**src/rtl/hilo_ctrl.sv**
```systemverilog
// hilo_ctrl: HI/LO register owner and multiply/divide latency tracker.
//
// Counts down the busy window of an issued mult/multu/div/divu, commits the
// unit's HI/LO results when the count expires, services mthi/mtlo writes while
// idle, and drives the D-stage stall for HI/LO-dependent instructions.
//
// Ports:
//   clk       system clock, all state updates on posedge
//   reset     synchronous active-low reset
//   start     E-stage multiply/divide issue strobe
//   md_op     000 mult, 001 multu, 010 div, 011 divu, 1xx invalid
//   xlu_hi    HI result from the multiply/divide unit (valid in final busy cycle)
//   xlu_lo    LO result from the multiply/divide unit (valid in final busy cycle)
//   mthi_en   E-stage mthi write enable
//   mtlo_en   E-stage mtlo write enable
//   wdata     mthi/mtlo write data
//   d_md_use  D-stage instruction depends on HI/LO or the multiply/divide unit
//   rd_sel    read select, 1 = HI, 0 = LO
//   busy      operation in flight (registered)
//   stall     freeze PC/F/D and bubble E (combinational)
//   done      one-cycle pulse in the cycle after commit
//   rdata     mfhi/mflo read data from committed registers
//   hi, lo    architectural HI/LO
module hilo_ctrl #(
  parameter int MULT_LAT = 5,
  parameter int DIV_LAT  = 10
) (
  input  logic        clk,
  input  logic        reset,
  input  logic        start,
  input  logic [2:0]  md_op,
  input  logic [31:0] xlu_hi,
  input  logic [31:0] xlu_lo,
  input  logic        mthi_en,
  input  logic        mtlo_en,
  input  logic [31:0] wdata,
  input  logic        d_md_use,
  input  logic        rd_sel,
  output logic        busy,
  output logic        stall,
  output logic        done,
  output logic [31:0] rdata,
  output logic [31:0] hi,
  output logic [31:0] lo
);

  localparam int MAX_LAT = (MULT_LAT > DIV_LAT) ? MULT_LAT : DIV_LAT;
  localparam int CNT_W   = $clog2(MAX_LAT + 1);

  typedef enum logic {IDLE, RUN} state_t;

  state_t             state;
  logic [CNT_W-1:0]   cnt;
  logic               op_valid;
  logic [CNT_W-1:0]   lat_m1;

  // Decode the op into "accepted" and the countdown preload (LAT-1).
  always_comb begin
    op_valid = 1'b0;
    lat_m1   = '0;
    case (md_op)
      3'b000, 3'b001: begin
        op_valid = 1'b1;
        lat_m1   = CNT_W'(MULT_LAT - 1);
      end
      3'b010, 3'b011: begin
        op_valid = 1'b1;
        lat_m1   = CNT_W'(DIV_LAT - 1);
      end
      default: begin
        op_valid = 1'b0;
        lat_m1   = '0;
      end
    endcase
  end

  always_ff @(posedge clk) begin
    if (!reset) begin
      state <= IDLE;
      cnt   <= '0;
      busy  <= 1'b0;
      done  <= 1'b0;
      hi    <= '0;
      lo    <= '0;
    end else begin
      done <= 1'b0;
      case (state)
        IDLE: begin
          if (start && op_valid) begin
            cnt   <= lat_m1;
            state <= RUN;
            busy  <= 1'b1;
          end else if (!start) begin
            // mthi/mtlo only land when no issue competes in the same cycle.
            if (mthi_en) hi <= wdata;
            if (mtlo_en) lo <= wdata;
          end
        end
        RUN: begin
          // start and mthi/mtlo are ignored here; stall keeps them from
          // reaching E legally while an operation is in flight.
          if (cnt == '0) begin
            hi    <= xlu_hi;
            lo    <= xlu_lo;
            state <= IDLE;
            busy  <= 1'b0;
            done  <= 1'b1;
          end else begin
            cnt <= cnt - CNT_W'(1);
          end
        end
        default: begin
          state <= IDLE;
          busy  <= 1'b0;
        end
      endcase
    end
  end

  // Stall also covers the issue cycle itself, before busy has registered.
  assign stall = d_md_use & (busy | (start & op_valid));

  // No bypass: reads see only committed HI/LO.
  assign rdata = rd_sel ? hi : lo;

endmodule

```
**config.mk**
```make
export PLATFORM = ihp-sg13g2
export DESIGN_NAME = hilo_ctrl
export DESIGN_NICKNAME = d
export VERILOG_FILES = /design/src/rtl/hilo_ctrl.sv
export SDC_FILE = /design/constraint.sdc
export NUM_CORES = 1
export LEC_CHECK = 0
export ABC_AREA = 1
export BUFFER_PORTS_ARGS = -buffer_cell sg13g2_buf_2
export CORE_ASPECT_RATIO = 1.1
export CORE_MARGIN = 20
export CORE_UTILIZATION = 35
export CTS_CLUSTER_SIZE = 8
export DETAILED_ROUTE_END_ITERATION = 12
export GPL_TIMING_DRIVEN = 0
export PLACE_DENSITY = 0.72
export REMOVE_ABC_BUFFERS = 1
export SLEW_MARGIN = 20
export SYNTH_ARGS = -nofsm -noshare
export SYNTH_HDL_FRONTEND = slang
export SYNTH_SLANG_ARGS = --single-unit
```
**constraint.sdc**
```tcl
create_clock -name clk -period 0.95 [get_ports clk]
set_input_delay 0.19 -clock clk [delete_from_list [all_inputs] [get_ports clk]]
set_output_delay 0.19 -clock clk [all_outputs]
set_load 0.1 [all_outputs]
```
## Word-level counts from Yosys, hierarchy flattened

Cells that the tools add are included.

- $add $sub $neg: 1
- Equal/unequal tests: 10
- Multiplexer cells: 23
- Bitwise gates (word level): 4
- Reductions and logical operators: 11

Operators with widths:

| kind | count |
|---|---|
| two-way mux 32 bit | 9 |
| case mux 32 bit (2 select lines) | 2 |
| case mux 4 bit (2 select lines) | 2 |
| inequality test 2 bit, second input constant | 6 |
| two-way mux 4 bit | 2 |
| AND reduction 4 bit | 2 |
| == test 3 x 2 -> 1 bit, second input constant | 2 |
| two-way mux 1 bit | 6 |
| AND reduction 2 bit | 3 |
| zero test 4 bit | 1 |
| case mux 1 bit (2 select lines) | 2 |
| OR reduction 2 bit | 2 |
| OR reduction 4 bit | 1 |
| subtractor 4 x 1 -> 4 bit, second input constant | 1 |
| == test 3 x 1 -> 1 bit, second input constant | 1 |
| zero test 3 bit | 1 |
| AND 1 bit | 2 |
| inequality test 2 x 1 -> 1 bit, second input constant | 1 |
| logical AND 1 bit | 1 |
| NOT 1 bit | 1 |
| OR 1 bit | 1 |

- Register bits after elaboration: 71
- Input bits: 106
- Output and inout port bits: 99
- Word-level logic and storage cells: 55

## Longest topological paths before layout

Gate-level depths: netlist of run 1.

- Depth in word-level cells: 6
- Depth in mapped cells: 8
- Gate-level depth less buffers: 7

## Worst setup path before layout of run 1

Ideal clock, no wire load.

- Path kind: register to output
- Start: register lo[0]
- End: output port rdata[0]
- Arrival: 1.311 ns
- Required time: 0.760 ns
- Slack: -0.551 ns
- Cell stages (with the launch flop): 3
- Buffers on the path: 0
- Cells stage by stage: dfrbpq_1 inv_1 o21ai_1

- Longest elaborated chain between the ends: 1

Ends and longest elaborated chain:

| item | line | source |
|---|---|---|
| start, declared | 44 | `output logic [31:0] lo` |
| start signal, assigned | 96 | `if (mtlo_en) lo <= wdata;` |
| start signal, assigned | 104 | `lo <= xlu_lo;` |
| two-way mux 32 bit | 124 | `assign rdata = rd_sel ? hi : lo;` |
| end, declared | 42 | `output logic [31:0] rdata,` |

Every way passes these cells.

## Final worst setup path of run 1

- Start: register state
- End: register hi[30]

- Longest elaborated chain between the ends: 3
- Elaborated cells on any way between the ends: 7
- Those cells by class: eq/ne: 4; mux: 1; bitwise: 1; reduce/logical: 1

Ends and longest elaborated chain:

| item | line | source |
|---|---|---|
| start, declared | 52 | `state_t state;` |
| start signal, assigned | 79 | `state <= IDLE;` |
| start signal, assigned | 91 | `state <= RUN;` |
| start signal, assigned | 105 | `state <= IDLE;` |
| NOT 1 bit | - |  |
| inequality test 2 bit (no source line) | - |  |
| AND reduction 4 bit (no source line) | - |  |
| end signal, assigned | 95 | `if (mthi_en) hi <= wdata;` |
| end signal, assigned | 103 | `hi <= xlu_hi;` |
| end, declared | 43 | `output logic [31:0] hi,` |

Several ways; a longest one is shown, not always the timed one.
A chain may end at the register's enable or synchronous reset.

==> results of run 1 <==
==> layer usage <==
| metal | part of all wire (%) | up-vias | global-route usage [%] |
|---|---|---|---|
| Metal3 | 43 | 95 | 13.64 |
| Metal1 | - | 2726 | - |
| Metal4 | 2.7 | 0 | 0.1493 |
| Metal2 | 55 | 2156 | 22.63 |
| Metal5 | 0 | - | 0 |
==> worst max-delay path: cells and delay by family, from the launching register on <==
kind	cells	cell delay (ns)
buffers and inverters	8	0.63
and+or+nand+nor	4	0.25
DFF	1	0.21
==> flip-flops by register name, indices dropped and copies added, names as in the netlist <==
| register | count |
|---|---|
| lo | 32 |
| cnt | 4 |
| hi | 32 |
| busy | 1 |
| done | 1 |
| state | 1 |
==> power groups by stage <==
stage               registers, mW  logic [mW]  clock network, mW
floorplan                    5.60        1.43                  0
global placement             4.63        3.22                  0
detailed placement           4.60        3.27                  0
CTS                          4.57        3.88               3.70
global route                 4.60        4.15               3.82
finish                       4.57        3.92               3.64
==> logic make-up (layout without fill, tap and decap cells) <==
kind of cell,Yosys count,in the layout,synth area share (%)
simple gates,354,354,35.69
buf+inv,123,402,13.15
compound gates,101,101,10.58
flops,71,71,40.16
xor+xnor,2,2,0.3351
other cells,1,71,0.08379
==> cells in the final DEF, fill, tap and decap left out, types with 35 or more instances in the layout <==
cell type,netlist,final
nand2_1,127,116
nand3_1,73,73
nand2_2,46,57
buf_8,8,61
buf_1,14,35
inv_1,72,78
tiehi,1,71
buf_2,19,179
a21oi_1,69,69
nor2b_1,90,84
dfrbpq_1,71,69
==> final timing paths <==
kind                startpoint                  end  slack [ns]
max           state$_SDFF_PN0_  hi[30]$_SDFFE_PN0P_       -0.26
min                   md_op[2]    busy$_SDFFE_PN0P_        0.17
max reg2reg   state$_SDFF_PN0_  hi[30]$_SDFFE_PN0P_       -0.26
min reg2reg  busy$_SDFFE_PN0P_    busy$_SDFFE_PN0P_        0.31
==> through the flow <==
stage               TNS, ns  hold slack, ns  worst slack, ns  power [mW]
global placement    -406.51          0.3128           -6.046       7.850
global route         -25.51          0.1718          -0.3402       12.57
CTS                  -19.39          0.1532          -0.2904       12.15
floorplan           -239.70          0.2758           -3.414       7.029
finish               -17.25          0.1727          -0.2622       12.14
detailed placement   -90.85          0.3129           -1.417       7.870
==> what timing repair did <==
action / 4_1_cts / 5_1_grt
setup endpoints to repair: 104 / 136
resized for setup: 223 / 15
pin swaps: 9 / 7
setup buffers: 32 / 1
hold endpoints to repair: 0 / 0
==> area by class of cell <==
type	count	area (um^2)	share of cell area, %
clock inverter	9	48.99	0.3660
sequential	71	3482	26.01
tie	71	515.3	3.849
clock buffer	17	749.3	5.598
multi-input combinational	457	4099	30.62
timing repair buffer	302	4070	30.40
inverter	74	422.8	3.158
==> flow_summary.ini, run 1 <==
[outcome]
outcome = finished, violations left
violations = fanout limit, setup timing

[pwr]
vdd_drop_max_v = 0.01230
combPwrFrac_pct = 32.3
clkPwrFrac_pct = 30.0
switchingPower_mw = 3.779
p_per_area_nw_per_um2 = 906.5
internal_power_mw = 8.356
p_sw_share_pct = 31.14
power_frac_seq_pct = 37.7
p_leak_nw = 767.3

[grt]
grt_pass1_vias = 5188
antenna_found_initial = 0
grt_max_degree = 17
grt_pass1_wl_um = 38460
grt_use_total_pct = 8.843
grt_overflow = 0

[min_path]
hp-class = in -> reg
holdPathStages = 4

[placed_design]
placedCellCount = 948
dpl-instance-area_um2 = 10800
gp_congestion = 0.5826
place_hpwl_um = 20120
numPortBuffers = 203

[clock_tree]
cts_tree = built
hold_buffers = 0
clock_sinks = 71
clkTransAtPathRegs_ns = 0.03
htree_levels = 4
cts_made_buffers = 17
cts_max_path_buffers = 2
clk-insertion-delay-late_ns = 0.30
cts_root_buffer = buf_8

[logic_synthesis]
synth_most_common_cell = nand2_1
synth_top_cell_by_area = dfrbpq_1
ys_seq_area_share_pct = 40.16
yosysWarningCount = 1
syn_avg_cell_area_um2 = 13.29
synthFlopType = dfrbpq_1
synthCells = 652
synth_common_cells = 127 x nand2_1, 90 x nor2b_1, 73 x nand3_1, 72 x inv_1, 71 x dfrbpq_1
synth.area.top_cells = dfrbpq_1 40%, nand2_1 11%, nor2b_1 9.4%
ys_seq_elements = 71
synth_top_area_share_pct = 40.16
synth.distinct_cells = 21
synth_area_um2 = 8662

[floorplan]
die_area_um2 = 38950
initial_utilization_pct = 36.43
nWellTaps = 0
num_rows = 42
die_h_um = 205.0
pin_count = 205
die_x_um = 190.0
coreArea_um2 = 23780

[setup_path]
crit_arrival_ns = 1.39
cp-end-kind = flop
crit_chain = buf_8, buf_16, buf_16, inv_8, nand3_1, buf_4, buf_8, nand2_2, buf_8, buf_16, nand2_2, nor2b_2
cp-start-kind = flop
rr_worst_depth = 12
path_max_fanout = 8
max_stage_delay_ns = 0.21
cp_data_required_time_ns = 1.12
worstSetupPathType = reg -> reg
crit_path_top_delay_cell = dfrbpq_2

[timing]
min_period_ns = 1.212
drv_fanout = 1
setup_ws_ns = -0.2622
rsz0062_at_grt = yes
final_max_slew_viol_count = 0
final_hold_viol_count = 0
setup_viol = 103
max_freq_ghz = 0.8250
clock_skew_ns = 0.002508
min_period_over_period_pct = 127.6
worst_slew_pin_slew_ns = 0.2484
relSlewSlack_pct = 90.09

[route]
drt_first_pass_iters = 4
routed_wl_um = 25350
route.metal4.wl_um = 673
wl_metal3_um = 10780
vias_per_cell = 4.972
drtAntennaViolNets = 0
wl_metal2_um = 13890
vias = 4977
drt-wirelength-per-cell_um = 25.32
drtIter0Drc = 227
drcViolationCount = 0

[layout]
area_delta_synth_final_pct = 54.54
utilization_pct = 56.30
final_net_count = 1100
drive_gt1_share_pct = 36.36
fin_cells = 1001
num-fill-cells = 1366
antenna_cells = 0
fin_area_um2 = 13390

[flow_run]
drv_cap = 0
Power figures use the tool's default switching activity.
==> run 2, diff against run 1 <==
--- a/config.mk
+++ b/config.mk
@@ -5,7 +5,6 @@
 export SDC_FILE = /design/constraint.sdc
 export NUM_CORES = 1
 export LEC_CHECK = 0
-export ABC_AREA = 1
 export BUFFER_PORTS_ARGS = -buffer_cell sg13g2_buf_2
 export CORE_ASPECT_RATIO = 1.1
 export CORE_MARGIN = 20
@@ -13,7 +12,7 @@
 export CTS_CLUSTER_SIZE = 8
 export DETAILED_ROUTE_END_ITERATION = 12
 export GPL_TIMING_DRIVEN = 0
-export PLACE_DENSITY = 0.72
+export PLACE_DENSITY = 0.74
 export REMOVE_ABC_BUFFERS = 1
 export SLEW_MARGIN = 20
 export SYNTH_ARGS = -nofsm -noshare
==> flow_summary.ini, run 2 <==
[outcome]
outcome = finished, violations left
violations = fanout limit, setup timing

[route]
vias_per_cell = 5.594
route.metal4.wl_um = 445
drt-wirelength-per-cell_um = 30.64
drt_first_pass_iters = 4
vias = 4419
drtAntennaViolNets = 0
wl_metal3_um = 10020
drcViolationCount = 0
wl_metal2_um = 13730
drtIter0Drc = 282
routed_wl_um = 24200

[floorplan]
pin_count = 205
initial_utilization_pct = 35.77
die_h_um = 190.3
die_x_um = 176.6
nWellTaps = 0
coreArea_um2 = 20100
die_area_um2 = 33620
num_rows = 39

[setup_path]
path_buf_inv = 7
max_stage_delay_ns = 0.19
worstSetupPathType = reg -> reg
reg2reg_slack_ns = -0.38
cp_data_required_time_ns = 1.09
worstSetupStartpoint = state$_SDFF_PN0_
path_max_fanout = 8
cp-end-kind = flop
crit_arrival_ns = 1.47
rr_worst_depth = 11
cp.depth = 11
cp-start-kind = flop
crit_chain = buf_8, buf_16, buf_16, nor2_2, and2_2, buf_8, buf_16, or2_2, buf_1, buf_8, a221oi_1
cp_top_family = buffers and inverters
r2r-end = hi[2]$_SDFFE_PN0P_
timing.rr.start = state$_SDFF_PN0_
endpoint = hi[2]$_SDFFE_PN0P_
crit_path_top_delay_cell = dfrbpq_2

[timing]
min_period_ns = 1.328
min_period_over_period_pct = 139.8
clock_skew_ns = 0.001683
fin_tns_setup_ns = -20.89
drv_fanout = 1
setup_viol = 71
final_max_slew_viol_count = 0
rsz0062_at_grt = yes
worst_slew_pin_slew_ns = 0.2321
setup_ws_ns = -0.3778
max_freq_ghz = 0.7531
relSlewSlack_pct = 90.74
final_hold_viol_count = 0

[clock_tree]
cts_made_buffers = 17
cts_tree = built
cts_root_buffer = buf_8
htree_levels = 4
clkTransAtPathRegs_ns = 0.03
clk-insertion-delay-late_ns = 0.29
clock_sinks = 71
cts_max_path_buffers = 2

[pwr]
p_leak_nw = 612.0
vdd_drop_max_v = 0.01349
p_per_area_nw_per_um2 = 976.6

[grt]
grt_overflow = 0
antenna_found_initial = 0
grt_use_total_pct = 9.492
grt_max_degree = 17
grt_pass1_wl_um = 35240
grt_pass1_vias = 4550

[layout]
reg_top3 = hi x32, lo x32, cnt x4
utilization_pct = 62.01
fin_area_um2 = 12460
final_net_count = 889
drive_gt1_share_pct = 45.44
final_cell_mix = 178 x buf_2, 71 x tiehi, 68 x a21oi_1, 66 x nor2_1, 66 x buf_1
final_common_cell = buf_2
area_delta_synth_final_pct = 73.35
antenna_cells = 0

[logic_synthesis]
synth_common_cells = 71 x a21oi_1, 71 x dfrbpq_1, 68 x nor2_1, 64 x a221oi_1, 33 x nor2b_1
ys_seq_elements = 71
synth_top_cell_by_area = dfrbpq_1
synth_area_um2 = 7189
yosysWarningCount = 1
synthCells = 410
synth_top_area_share_pct = 48.39
syn_avg_cell_area_um2 = 17.53
synth.distinct_cells = 22
synth.area.top_cells = dfrbpq_1 48%, a221oi_1 13%, a21oi_1 9.0%
synthFlopType = dfrbpq_1
ys_seq_area_share_pct = 48.39

[flow_run]
drv_cap = 0

[placed_design]
numPortBuffers = 203
place_hpwl_um = 18330
gp_congestion = 0.5900
place_worst_setup_slack_ns = -1.825
dpl-instance-area_um2 = 9469

[min_path]
hp-class = in -> reg
run 2: cell count changes in the layout (fill, tap and decap cells not counted), moves of 5 or more:
cell | before | now
nand2_1 | 116 | 1
nand3_1 | 73 | 2
inv_1 | 78 | 13
a221oi_1 | 0 | 64
nor2_1 | 5 | 66
dfrbpq_1 | 69 | 9
dfrbpq_2 | 2 | 62
nand2_2 | 57 | 1
nor2b_1 | 84 | 32
mux2_1 | 0 | 32
o21ai_1 | 32 | 0
buf_1 | 35 | 66
nor2b_2 | 15 | 1
buf_4 | 16 | 11
run 2: kinds of logic after synthesis:
kind of cell    synth area share, %
simple gates                  13.35
buf+inv                       7.900
compound gates                22.18
flops                         48.39
other cells                  0.1010
mux                           8.077
run 2: how the worst min path moves through the flow:
stage	startpoint	to	cells past startpoint
global placement	busy$_SDFFE_PN0P_	busy$_SDFFE_PN0P_	2
CTS	reset	busy$_SDFFE_PN0P_	3
floorplan	reset	busy$_SDFFE_PN0P_	2
finish	reset	cnt[0]$_SDFFE_PN0P_	3
global route	reset	cnt[0]$_SDFFE_PN0P_	3
detailed placement	busy$_SDFFE_PN0P_	busy$_SDFFE_PN0P_	2
run 2: final cells by class:
class | instances | area, um^2
clock buffer | 17 | 749.3
clock inverter | 9 | 48.99
fill | 1001 | 7635
inverter | 5 | 32.66
multi-input combinational | 287 | 3197
sequential | 71 | 3591
tie | 71 | 515.3
timing repair buffer | 330 | 4327
run 2: repair_timing:
action | in CTS | in global routing
setup buffers | 46 | 41
gates resized for setup | 222 | 75
endpoints found under the setup margin | 106 | 132
endpoints found under the hold margin | 0 | 0
hold buffers | 0 | 0
pin swaps | 20 | 17
run 2: power by group:
group,internal [mW],switching (mW)
Sequential,4.53,0.153
Combinational,1.38,2.50
Clock,2.54,1.07
Total,8.45,3.72
run 2: routing by layer:
layer	part of all wire [%]	global-route usage, %	vias up
Metal2	57	25.12	2067
Metal4	1.8	0	0
Metal5	0	0	-
Metal1	-	-	2252
Metal3	41	14.14	100
run 2: worst reg2reg max path: cells and delay by family, from the launching register on:
kind / cells / stage delay [ns]
compound gates: 1 / 0.15
buf+inv: 7 / 0.55
flops: 1 / 0.19
simple gates: 3 / 0.29
run 2: per-stage QoR:
step	hold WS (ns)	total power, mW	cells
2_1_floorplan	0.2954	6.834	434
3_3_place_gp	0.2999	7.573	637
3_5_place_dp	0.3111	7.694	702
4_1_cts	0.04680	12.00	762
5_1_grt	0.05363	12.54	790
6_report	0.06953	12.17	790
==> run 3, diff against run 2 <==
--- a/config.mk
+++ b/config.mk
@@ -12,7 +12,7 @@
 export CTS_CLUSTER_SIZE = 8
 export DETAILED_ROUTE_END_ITERATION = 12
 export GPL_TIMING_DRIVEN = 0
-export PLACE_DENSITY = 0.74
+export PLACE_DENSITY = 0.72
 export REMOVE_ABC_BUFFERS = 1
 export SLEW_MARGIN = 20
 export SYNTH_ARGS = -nofsm -noshare
==> constraint.sdc (replaced) <==
create_clock -name clk -period 1.6 [get_ports clk]
set_input_delay 0.32 -clock clk [delete_from_list [all_inputs] [get_ports clk]]
set_output_delay 0.32 -clock clk [all_outputs]
set_load 0.1 [all_outputs]
==> flow_summary.ini, run 3 (synthesis gave the netlist of run 2 again) <==
[setup_path]
crit_arrival_ns = 1.20
worstSetupStartpoint = rd_sel
path_max_fanout = 8
rr_worst_depth = 8
endpoint = rdata[19]
reg2reg_slack_ns = 0.10
timing.rr.start = state$_SDFF_PN0_
cp-end-kind = output pin
worstSetupPathType = in -> out
cp_data_required_time_ns = 1.28
cp-start-kind = input port
r2r-end = hi[5]$_SDFFE_PN0P_

[clock_tree]
cts_root_buffer = buf_8
clk-insertion-delay-late_ns = 0.30
cts_tree = built
cts_max_path_buffers = 2
hold_buffers = 0
clock_sinks = 71
htree_levels = 4
clkTransAtPathRegs_ns = 0.03
cts_made_buffers = 17

[layout]
final_net_count = 826
area_delta_synth_final_pct = 43.36
antenna_cells = 0
num-fill-cells = 1169
final_common_cell = buf_2
multi_input_area_um2 = 3135
reg_top3 = hi x32, lo x32, cnt x4
utilization_pct = 51.28
final_cell_mix = 220 x buf_2, 71 x a21oi_1, 71 x dfrbpq_1, 71 x tiehi, 68 x nor2_1
seqCellArea_um2 = 3478
drive_gt1_share_pct = 33.01

[grt]
grt_max_degree = 17
grt_pass1_wl_um = 32370
grt_overflow = 0
grt_use_total_pct = 8.713
grt_pass1_vias = 4271
antenna_found_initial = 0

[pwr]
p_per_area_nw_per_um2 = 649.0
internal_power_mw = 4.585
power_frac_seq_pct = 40.9
vdd_drop_max_v = 0.008024
combPwrFrac_pct = 27.1
switchingPower_mw = 2.102
p_leak_nw = 679.6
clkPwrFrac_pct = 32.0
p_sw_share_pct = 31.43
power.total_mw = 6.688

[timing]
max_freq_ghz = 0.6595
final_max_slew_viol_count = 0
worst_slew_pin_slew_ns = 0.2741
setup_viol = 0
final_hold_viol_count = 0
fin_hold_ws_ns = 0.2207
min_period_ns = 1.516
rsz0062_at_grt = no
clock_skew_ns = 0.01403
fin_tns_setup_ns = 0
drv_fanout = 1
min_period_over_period_pct = 94.77
relSlewSlack_pct = 89.07

[placed_design]
place_hpwl_um = 18010
numPortBuffers = 203
gp_congestion = 0.5890

[outcome]
violations = fanout limit
outcome = finished, violations left

[route]
drcViolationCount = 0
vias_per_cell = 5.660
drtAntennaViolNets = 0
routed_wl_um = 21890
vias = 4115
drt-wirelength-per-cell_um = 30.11
drt_first_pass_iters = 4
drtIter0Drc = 186

[floorplan]
coreArea_um2 = 20100
pin_count = 205
die_h_um = 190.3
die_x_um = 176.6
die_area_um2 = 33620
initial_utilization_pct = 35.77
num_rows = 39
nWellTaps = 0

[flow_run]
drv_cap = 0

[min_path]
min_from = reset
hp-class = in -> reg
[run 3: power by group through the flow]
stage,sequential (mW),combinational (mW),clock [mW]
floorplan,3.36,0.696,0
global placement,2.78,1.72,0
detailed placement,2.75,1.81,0
CTS,2.74,1.82,2.17
global route,2.75,1.90,2.24
finish,2.74,1.81,2.14
[run 3: through the flow]
step / instances / instance area [um^2] / setup WS, ns
2_1_floorplan: 434 / 7156 / -0.7106
3_3_place_gp: 637 / 8998 / -1.695
3_5_place_dp: 703 / 9477 / -0.3171
4_1_cts: 728 / 10310 / 0.0004770
5_1_grt: 727 / 10310 / 0.0003529
6_report: 727 / 10310 / 0.08371
[run 3: area by class of cell]
cell class,count,share of cell area (%)
inverter,5,0.2641
clock inverter,9,0.4754
clock buffer,17,7.271
sequential,71,33.75
multi-input combinational,287,30.42
timing repair buffer,267,22.82
tie,71,5.000
[run 3: worst min-delay path by stage]
stage	endpoint	slack (ns)	cells past startpoint
CTS	state$_SDFF_PN0_	0.21	3
floorplan	cnt[1]$_SDFFE_PN0P_	0.31	2
global route	hi[10]$_SDFFE_PN0P_	0.22	3
detailed placement	busy$_SDFFE_PN0P_	0.31	2
finish	state$_SDFF_PN0_	0.22	3
global placement	busy$_SDFFE_PN0P_	0.30	2
[run 3: critical path, cell delays in order]
cell    delay (ns)
buf_2         0.13
buf_4         0.17
buf_2         0.18
mux2_1        0.19
buf_2         0.19
[run 3: per-layer routing]
| layer | routed length (um) | global-route usage [%] | vias to the layer above |
|---|---|---|---|
| Metal1 | - | - | 2129 |
| Metal2 | 11780 | 22.14 | 1928 |
| Metal3 | 9805 | 13.68 | 58 |
| Metal4 | 306 | 0 | 0 |
| Metal5 | 0 | 0 | - |
[run 3: timing repair]
item / in CTS / in global routing
gates resized for setup: 19 / 2
setup endpoints to repair: 93 / 47
setup buffers: 0 / 0
endpoints found under the hold margin: 0 / 0
